===== src/rtl/fetch_unit.sv =====
// rtl/fetch_unit.sv - instruction fetch with 2-entry decode buffer and redirect support
// Optional FETCH_PERF_EN macro adds perf_fetched/perf_redirects/perf_stalls counters.
module fetch_unit #(
    parameter int              XLEN     = 32,
    parameter logic [XLEN-1:0] RESET_PC = 32'h0000_0000
) (
    input  logic            clk,
    input  logic            rst,
    output logic            imem_rd_en,
    output logic [XLEN-1:0] imem_addr,
    input  logic [31:0]     imem_rdata,
    input  logic            redirect_valid,
    input  logic [XLEN-1:0] redirect_pc,
    output logic            id_valid,
    input  logic            id_ready,
    output logic [31:0]     id_instr,
    output logic [XLEN-1:0] id_pc,
    output logic [XLEN-1:0] id_pc_plus4
`ifdef FETCH_PERF_EN
    ,
    output logic [31:0]     perf_fetched,
    output logic [31:0]     perf_redirects,
    output logic [31:0]     perf_stalls
`endif
);

    localparam logic [31:0]     NOP     = 32'h0000_0013;
    localparam logic [XLEN-1:0] PC_STEP = XLEN'(4);

    logic [31:0]     head_instr, tail_instr;
    logic [XLEN-1:0] head_pc, tail_pc;
    logic [1:0]      count;
    logic            pending;
    logic [XLEN-1:0] pending_pc;
    logic [XLEN-1:0] fetch_pc;

    logic            pop;
    logic            push;
    logic            issue;
    logic [2:0]      occupancy;
    logic [XLEN-1:0] target;
    logic            unused_low_bits;

    assign unused_low_bits = ^redirect_pc[1:0];

    always_comb begin
        pop       = (count != 2'd0) && id_ready;
        push      = pending && !redirect_valid;
        target    = {redirect_pc[XLEN-1:2], 2'b00};
        occupancy = {1'b0, count} + {2'b00, pending} - {2'b00, pop};
        // A redirect always issues: the flush frees every slot this same cycle.
        issue     = !rst && (redirect_valid || (occupancy < 3'd2));
    end

    assign imem_rd_en  = issue;
    assign imem_addr   = rst ? RESET_PC : (redirect_valid ? target : fetch_pc);
    assign id_valid    = (count != 2'd0);
    assign id_instr    = head_instr;
    assign id_pc       = head_pc;
    assign id_pc_plus4 = head_pc + PC_STEP;

    always_ff @(posedge clk or posedge rst) begin
        if (rst) begin
            head_instr <= NOP;
            tail_instr <= NOP;
            head_pc    <= RESET_PC;
            tail_pc    <= RESET_PC;
            count      <= 2'd0;
            pending    <= 1'b0;
            pending_pc <= RESET_PC;
            fetch_pc   <= RESET_PC;
        end else if (redirect_valid) begin
            count      <= 2'd0;
            pending    <= 1'b1;
            pending_pc <= target;
            fetch_pc   <= target + PC_STEP;
        end else begin
            pending <= issue;
            if (issue) begin
                pending_pc <= fetch_pc;
                fetch_pc   <= fetch_pc + PC_STEP;
            end
            count <= count + {1'b0, push} - {1'b0, pop};
            case ({push, pop})
                2'b11: begin
                    if (count == 2'd2) begin
                        head_instr <= tail_instr;
                        head_pc    <= tail_pc;
                        tail_instr <= imem_rdata;
                        tail_pc    <= pending_pc;
                    end else begin
                        head_instr <= imem_rdata;
                        head_pc    <= pending_pc;
                    end
                end
                2'b10: begin
                    if (count == 2'd0) begin
                        head_instr <= imem_rdata;
                        head_pc    <= pending_pc;
                    end else begin
                        tail_instr <= imem_rdata;
                        tail_pc    <= pending_pc;
                    end
                end
                2'b01: begin
                    head_instr <= tail_instr;
                    head_pc    <= tail_pc;
                end
                default: ;
            endcase
        end
    end

`ifdef FETCH_PERF_EN
    always_ff @(posedge clk or posedge rst) begin
        if (rst) begin
            perf_fetched   <= 32'd0;
            perf_redirects <= 32'd0;
            perf_stalls    <= 32'd0;
        end else begin
            perf_fetched   <= perf_fetched + 32'(pop);
            perf_redirects <= perf_redirects + 32'(redirect_valid);
            perf_stalls    <= perf_stalls + 32'(id_valid && !id_ready);
        end
    end
`endif

endmodule


===== config.mk =====
export PLATFORM = asap7
export DESIGN_NAME = fetch_unit
export DESIGN_NICKNAME = d
export VERILOG_FILES = /design/src/rtl/fetch_unit.sv
export SDC_FILE = /design/constraint.sdc
export NUM_CORES = 1
export LEC_CHECK = 0
export ABC_AREA = 1
export BUFFER_PORTS_ARGS = -buffer_cell BUFx2_ASAP7_75t_R
export CORE_MARGIN = 1
export CORE_UTILIZATION = 35
export CORNER = WC
export CTS_BUF_LIST = BUFx8_ASAP7_75t_R
export CTS_CLUSTER_DIAMETER = 40
export DETAILED_ROUTE_END_ITERATION = 6
export SYNTH_ARGS = -nofsm -noshare
export SYNTH_HDL_FRONTEND = slang
export SYNTH_SLANG_ARGS = --single-unit

===== constraint.sdc =====
# times in ps, capacitances in fF
create_clock -name clk -period 4460 [get_ports clk]
set_clock_uncertainty 20 [all_clocks]
set_input_delay 223 -clock clk [delete_from_list [all_inputs] [get_ports clk]]
set_output_delay 223 -clock clk [all_outputs]
set_load 0.5 [all_outputs]

==> results of run 1 <==
==> worst max-delay path, cell delays in order <==
cell and delay [ps]:
BUFx6f 61, INVx2 103, NAND2x1 44, BUFx5 113, INVx3 127, BUFx2 111, OA21x2 51, AOI22x1 23
==> flip-flops by register name, indices dropped and copies added, names as in the netlist <==
| signal | cells |
|---|---|
| id_instr | 32 |
| tail_instr | 32 |
| fetch_pc | 30 |
| id_pc | 30 |
| pending_pc | 30 |
| tail_pc | 30 |
| count | 2 |
| pending | 1 |
==> layout make-up <==
cell class                      count  area (um^2)
Fill cell                        2583          301
Multi-Input combinational cell    912         93.8
Sequential cell                   187         70.9
Timing Repair Buffer              203         15.2
Tie cell                          193         8.44
Inverter                          123         5.50
Tap cell                          166         4.84
Clock buffer                       18         3.15
Clock inverter                     11        0.919
==> Yosys cell counts, drive strengths merged <==
library cell  count  area share [%]
AOI21            31             2.0
INV             123             3.1
OAI22             3            0.25
NOR2            230              12
OR2               3            0.15
NAND3            12             1.1
DFFASRHQN       187              40
MAJ               1           0.074
NOR3              8            0.72
TIEHI             1           0.025
AO21             68             3.4
BUF              71             4.0
NAND2           234              12
OA22             29             2.4
OAI21            48             3.2
AOI22            32             2.6
AND3             19            0.94
XOR2             38             3.4
AND4              7            0.40
TIELO             1           0.025
AND2             43             2.1
OR3              10            0.49
OA21             96             5.5
==> kinds of logic after synthesis <==
group | count (synthesis) | synth area share (%)
compound gates | 307 | 19.3
xor+xnor | 38 | 3.44
fa+ha+maj | 1 | 0.0740
buf+inv | 194 | 7.10
flops | 187 | 40.0
other cells | 2 | 0.0493
simple gates | 566 | 30.0
==> worst paths after layout <==
path / start / to / slack, ps / depth (start not counted)
worst max-delay path: redirect_valid / id_instr[0] / 3572 / 8
worst min-delay path: id_instr[10] / id_instr[10] / 62 / 1
worst max register to register: pending / id_pc[12] / 3688 / 6
worst min register to register: id_instr[10] / id_instr[10] / 62 / 1
max in group asynchronous: rst / tail_instr[4] / 3984 / 3
min in group asynchronous: rst / fetch_pc[5] / 174 / 2
==> cell usage in the layout (no fill, tap or decap), drive strengths merged <==
cell type    n
OR2          3
OA21        96
AO21        68
MAJ          1
OR3         10
XOR2        38
BUF        221
AND3        19
DFFASRHQN  187
AND2        43
AND4         7
OAI22        3
OA22        29
TIELO        6
NOR3         8
TIEHI      187
AOI21       31
AOI22       32
NAND2      234
OAI21       48
INV        134
NAND3       12
NOR2       230
==> layer usage <==
metal | track usage (%) | vias up | part of all wire (%)
M6 | 0 | 0 | 0
M2 | 19.8 | 6744 | 43
M1 | - | 4623 | -
M3 | 14.8 | 529 | 46
M4 | 2.68 | 109 | 7.3
M7 | 0 | - | 0
M5 | 2.33 | 0 | 3.3
==> metrics by stage <==
step	cells	setup slack, ps
2_1_floorplan	1486	2744
3_3_place_gp	1784	3488
3_5_place_dp	1784	3482
4_1_cts	1813	3590
5_1_grt	1813	3556
6_report	1813	3572
==> power by group <==
part / internal (mW) / leakage (nW) / total, mW / switching (mW)
clock network: 0.0116 / 73.9 / 0.0258 / 0.0141
logic: 0.0387 / 1210 / 0.0750 / 0.0351
registers: 0.0593 / 473 / 0.0713 / 0.0115
==> metrics, run 1 <==
outcome finished clean; count of cell types in the netlist 31; Yosys reg bits 187; via count between 10k and 15k; gr ovfl total 0; wire per inst 2.17 um; antenna-violating nets left 0; core area 503 um^2; Routed WL 3940 um; CTS root buf BUFx8; largest net degree at the start of global routing 88; final-report max-slew violation count 0; critical path fanouts, max 63; IO Count 198; fmax 1130 MHz; nets 1705; Die Y about 25 um; TritonCTS Buffers 17; Synth Cell Area 177 um^2; PD cells 849 nW/um^2; First-pass DRT Iterations 4; Least-Margin Pin Slew 271 ps; Peak supply drop 253 uV; M4 Wirelength 286 um; Pleak 1760 nW; clock sink total 187; die footprint ~600 um^2; initial drt markers ~240; RSZ-0062 raised after global routing false; Skew-Pair Late Insertion Delay 99 ps; Worst-path clk slew 28 ps; gr usage total approximately 8%; Die Span X ~25 um; CTS max path bufs 2; Hold Worst Slack a little over 60 ps; total power between 0.15 and 0.2 mW; site row count 83; placed instance area a little under 200 um^2; crit path kind input pin to register; design area approximately 200 um^2; Post-CTS Resized 0; Syn. warnings 1; final setup fails 0; Post-CTS Setup Bufs 0; Remaining DRCs 0; Syn Inst Count 1295; max cap viols 0; DP HPWL a little under 3000 um; Worst EP required 4494 ps; diode count 0; hold crit path type register to register; Port Buffer Count ~190; CTS Hold Buffers Added 0; setup TNS 0 ps; Final min period 888 ps; M2 wire length 1710 um; Mean Syn Cell Area 0.137 um^2; CP Capture Type register; post-synthesis sequential area ratio between 30% and 40%; Critical Path AT ~920 ps; vias in the first global route 11.1k; global-route wire length before repair 6130 um; routability cong. 0.551; crit path launch type input pin; initial core utilization 35.2%; Layout area overhead 14.3%; Final period util 19.9%; M3 WL 1820 um; Via density 6.62; Hold Fails Final Rpt 0; share of post-route cells with drive strength above 1 29.4%; CTS tree done; post-layout util 40.3%; Max transition margin around 15%; H-tree depth 4
(Power assumes the default switching activity.)
==> run 2: changes to the inputs <==
- clock period: 4460 -> 780 ps (I/O delays scaled with it)
==> metrics, run 2 (synthesis results as in run 1) <==
Die Span X 24.5 um (unchanged); PD cells 4720 nW/um^2 (was 849 nW/um^2); Worst-path clk slew 29 ps (was 28 ps); max cap viols 0 (unchanged); M3 WL 1870 um (was 1820 um); gr ovfl total 0 (unchanged); CP max stage delay 115 ps (was 127 ps); site row count 83 (unchanged); TritonCTS Buffers 17 (unchanged); Clk pwr share 15.6% (was 15.0%); switching power total 0.356 mW (was 0.0607 mW); Post-CTS Resized 0 (unchanged); CTS max path bufs 2 (unchanged); final-report max-slew violation count 0 (unchanged); Final min period 637 ps; hold crit path type input pin to asynchronous set/reset pin (was register to register); global-route wire length before repair 6270 um (was 6130 um); Layout area overhead 18.5% (was 14.3%); First-pass DRT Iterations 4 (unchanged); die footprint 601 um^2 (unchanged); setup TNS 0 ps (unchanged); Least-Margin Pin Slew 314 ps (was 271 ps); Via density 6.60 (was 6.62); antenna-violating nets left 0 (unchanged); CTS root buf BUFx8 (unchanged); routability cong. 0.553 (was 0.551); fmax between 1500 and 2000 MHz; most frequent cells in the layout 286 x BUFx2, 214 x NAND2x1, 212 x NOR2x1 (was 214 x NAND2x1, 212 x NOR2x1, 193 x BUFx2); gr usage total 8.17% (was 8.05%); worst r2r src count[0] (was pending); crit path kind register to primary output (was input pin to register); R2R cell count 9 (was 6); Die Y 24.5 um (unchanged); placed instance area 199 um^2 (about the same); IO Count 198 (unchanged); Worst R2R End fetch_pc[22] (was id_pc[12]); switching fraction of total power 36.0% (was 35.3%); RSZ-0062 raised after global routing false (unchanged); crit path launch type register (was input pin); M4 Wirelength 262 um (was 286 um); wire per inst 2.12 um (was 2.17 um); initial core utilization 35.2% (unchanged); via count 12.6k (was 12.0k); delay-heaviest family, CP simple AND/OR/NAND/NOR gates (was buffers and inverters); total power 0.991 mW (was 0.172 mW); Port Buffer Count 189 (unchanged); Remaining DRCs 0 (unchanged); Critical Path AT 578 ps (was 922 ps); Internal 0.633 mW (was 0.110 mW); critical path fanouts, max 8 (was 63); Worst R2R Setup Slack 190 ps (was 3688 ps); Hold Fails Final Rpt 0 (unchanged); largest net degree at the start of global routing 84 (was 88); Final period util approximately four fifths; CP dominant cell by count NOR2x1; Crit-path slowest cell DFFASRHQNx1 (was INVx3); core area 503 um^2 (unchanged); final setup fails 0 (unchanged); Routed WL 4050 um (was 3940 um); Critical Path, Cell by Cell NOR2x1, NAND2x1, NOR2x1, NAND2x1, NOR2x1, NAND2x1, NOR2x1, XOR2x2, BUFx2 (was BUFx6f, INVx2, NAND2x1, BUFx5, INVx3, BUFx2, OA21x2, AOI22x1); combinational power share 43.3% (was 43.6%); Pleak 1850 nW (was 1760 nW); H-tree depth 4 (unchanged); Worst EP required 721 ps (was 4494 ps); DP HPWL 2940 um (was 2880 um); CTS tree done (unchanged); commonest non-fill, non-tap cell in the layout BUFx2 (was NAND2x1); clock sink total 187 (unchanged); Buf+Inv Stages, Crit Path 1 (was 5); outcome finished clean (unchanged); M2 wire length 1780 um (was 1710 um); placed insts 1786 (was 1784); Final Non-Filler Cells 1909 (was 1813); Peak supply drop 1330 uV (was 253 uV); share of post-route cells with drive strength above 1 33.3% (was 29.4%); Skew-Pair Late Insertion Delay 99 ps (about the same); diode count 0 (unchanged); Max transition margin 1.85% (was 15.3%); design area 210 um^2 (was 203 um^2); Sequential Power Share 41.0% (was 41.4%); vias in the first global route 11.6k (was 11.1k); nets 1799 (was 1705); CP Capture Type primary output (was register); initial drt markers 231 (was 241)
==> run 2: cell count changes in the layout (fill, tap and decap cells not counted), sizes merged <==
cell and change:
INV +1, BUF +94, CKINVDC +1
==> run 2: timing repair <==
action,4_1_cts,5_1_grt
endpoints found under the hold margin,91,6
setup buffers,0,0
hold buffers,86,6
==> run 2: how the worst max path moves through the flow <==
stage | startpoint | to | slack (ps) | depth (start not counted)
4_1_cts | id_pc[3] | id_pc_plus4[17] | 129 | 9
2_1_floorplan | rst | fetch_pc[7] | 85 | 7
5_1_grt | id_pc[3] | id_pc_plus4[17] | 101 | 9
3_3_place_gp | redirect_valid | fetch_pc[23] | 168 | 10
3_5_place_dp | redirect_valid | fetch_pc[23] | 161 | 10
6_report | id_pc[3] | id_pc_plus4[17] | 143 | 9
==> run 2: area by class of cell <==
class                      instances  area [um^2]
fill                            2566          293
multi-input combinational        912         93.8
sequential                       187         70.9
timing repair buffer             297         22.1
tie                              193         8.44
inverter                         123         5.55
tap                              166         4.84
clock buffer                      18         3.15
clock inverter                    13         1.39
==> run 2: per-stage QoR <==
stage	utilization, %	setup slack [ps]	hold slack, ps
6_report	41.8	143	7.12
5_1_grt	41.8	101	0.667
4_1_cts	41.7	129	0.606
3_5_place_dp	39.5	161	62.8
3_3_place_gp	39.5	168	62.6
2_1_floorplan	-	84.9	33.2
==> run 2: power by group through the flow <==
stage	Combinational [mW]	Sequential, mW	Clock, mW
2_1_floorplan	0.320	0.404	0
3_3_place_gp	0.423	0.410	0
3_5_place_dp	0.427	0.412	0
4_1_cts	0.434	0.407	0.158
5_1_grt	0.456	0.413	0.165
6_report	0.430	0.407	0.155
==> run 2: per-layer routing <==
metal	track usage, %	part of all wire [%]
M2	20.3	44
M3	15.2	46
M4	1.79	6.5
M5	2.89	3.4
M6	0	0
M7	0	0
==> run 2: worst register-to-register path, delay by kind of cell (launching register included) <==
kind | cells | stage delay (ps)
AND/OR/NAND/NOR | 4 | 167
buffers and inverters | 2 | 156
flip-flops | 1 | 110
AO/OA/AOI/OAI | 3 | 107
==> run 3: changes to the inputs <==
- clock period: 780 -> 650 ps (I/O delays scaled with it)
==> metrics, run 3 (synthesis results as in run 1) <==
IO Count 198 (unchanged); gr ovfl total 0 (unchanged); gr usage total 8.38% (was 8.17%); First-pass DRT Iterations 4 (unchanged); via count 12.9k (was 12.6k); Remaining DRCs 0 (unchanged); most frequent cells in the layout 357 x BUFx2, 213 x NAND2x1, 210 x NOR2x1 (was 286 x BUFx2, 214 x NAND2x1, 212 x NOR2x1); setup TNS 0 ps (unchanged); fillers 2569 (was 2566); Via density 6.49 (was 6.60); diode count 0 (unchanged); PD cells 5600 nW/um^2 (was 4720 nW/um^2); critical path fanouts, max 20 (was 8); final setup fails 0 (unchanged); CTS tree done (unchanged); Critical Path AT 566 ps (was 578 ps); Hold Fails Final Rpt 0 (unchanged); Routed WL 4100 um (was 4050 um); die footprint 601 um^2 (unchanged); RSZ-0062 raised after global routing false (unchanged); largest net degree at the start of global routing 91 (was 84); Die Span X 24.5 um (unchanged); CTS root buf BUFx8 (unchanged); Peak supply drop 1590 uV (was 1330 uV); Worst-path clk slew 29 ps (about the same); CP Capture Type primary output (unchanged); register area 70.9 um^2 (unchanged); Hold Worst Slack 5.37 ps (was 7.12 ps); vias in the first global route 12.1k (was 11.6k); initial core utilization 35.2% (unchanged); Skew-Pair Late Insertion Delay 99 ps (about the same); Layout area overhead 22.2% (was 18.5%); H-tree depth 4 (unchanged); share of post-route cells with drive strength above 1 36.3% (was 33.3%); wire per inst 2.06 um (was 2.12 um); core area 503 um^2 (unchanged); post-layout util 43.0% (was 41.8%); Die Y 24.5 um (unchanged); total power 1.21 mW (was 0.991 mW); nets 1875 (was 1799); global-route wire length before repair 6440 um (was 6270 um); fmax 1620 MHz; max cap viols 0 (unchanged); outcome finished clean (unchanged); commonest non-fill, non-tap cell in the layout BUFx2 (unchanged); site row count 83 (unchanged); Final min period 619 ps; Max transition margin 19.1% (was 1.85%); Port Buffer Count 189 (unchanged); routability cong. 0.550 (was 0.553); crit path launch type register (unchanged); hold crit path type input pin to register (was input pin to asynchronous set/reset pin); M4 Wirelength 266 um (was 262 um); initial drt markers 272 (was 231); M3 WL 1940 um (was 1870 um); clock sink total 187 (unchanged); Final Non-Filler Cells 1986 (was 1909); Worst EP required 598 ps (was 721 ps); Pleak 1940 nW (was 1850 nW); CTS max path bufs 2 (unchanged); TritonCTS Buffers 17 (unchanged); Final period util 95.2%; final-report max-slew violation count 0 (unchanged); antenna-violating nets left 0 (unchanged); crit path kind register to primary output (unchanged); placed insts 1791 (was 1786); DP HPWL 2940 um (about the same); Least-Margin Pin Slew 259 ps (was 314 ps); area of the multi-input gates 94.0 um^2 (was 93.8 um^2); M2 wire length 1760 um (was 1780 um)
-- run 3: final timing paths --
kind	startpoint	to	slack, ps	cells past startpoint
max in group asynchronous	rst	id_instr[4]	398	6
min in group asynchronous	rst	tail_pc[31]	13	5
worst max-delay path	count[0]	imem_rd_en	31	7
worst min register to register	id_instr[19]	id_instr[19]	63	1
worst min-delay path	redirect_pc[5]	pending_pc[5]	5	5
worst max register to register	count[0]	fetch_pc[13]	98	8
-- run 3: per-layer routing --
layer / GRT usage [%] / vias to the layer above / share of wire, %
M7: 0 / - / 0
M6: 0 / 0 / 0
M5: 2.55 / 0 / 3.3
M4: 2.40 / 117 / 6.5
M3: 15.9 / 578 / 47
M2: 20.4 / 7234 / 43
M1: - / 4966 / -
-- run 3: worst max-delay path, stage by stage, from the launching register on --
cell and delay [ps]:
DFFASRHQNx1 115, INVx1 43, NAND2x1 26, OA21x2 40, OAI21x1 23, BUFx2 93
INVx2 70, BUFx2 50
-- run 3: what timing repair did --
| action | in CTS | in global routing |
|---|---|---|
| setup buffers | 0 | 5 |
| hold buffers | 151 | 6 |
| endpoints found under the setup margin | 0 | 8 |
| hold endpoints to repair | 147 | 6 |
-- run 3: layout make-up --
cell class	count	share of cell area [%]
clock buffers	17	1.37
clock inverters	15	0.834
inverters	123	2.56
multi-input cells	912	43.4
flip-flops and latches	187	32.7
well taps	166	2.23
tie cells	193	3.90
repair buffers	373	13.0
-- run 3: where the power goes --
part	internal [mW]	leakage, nW	switching [mW]
Combinational	0.294	1400	0.253
Sequential	0.407	473	0.0795
Clock	0.0774	73.8	0.102
Total	0.778	1940	0.434
-- run 3: per-stage QoR --
step | area, um^2 | setup slack, ps
floorplan | 186 | 56.9
global placement | 199 | 105
detailed placement | 199 | 102
CTS | 215 | 2.76
global route | 217 | 0.0417
finish | 217 | 31.5
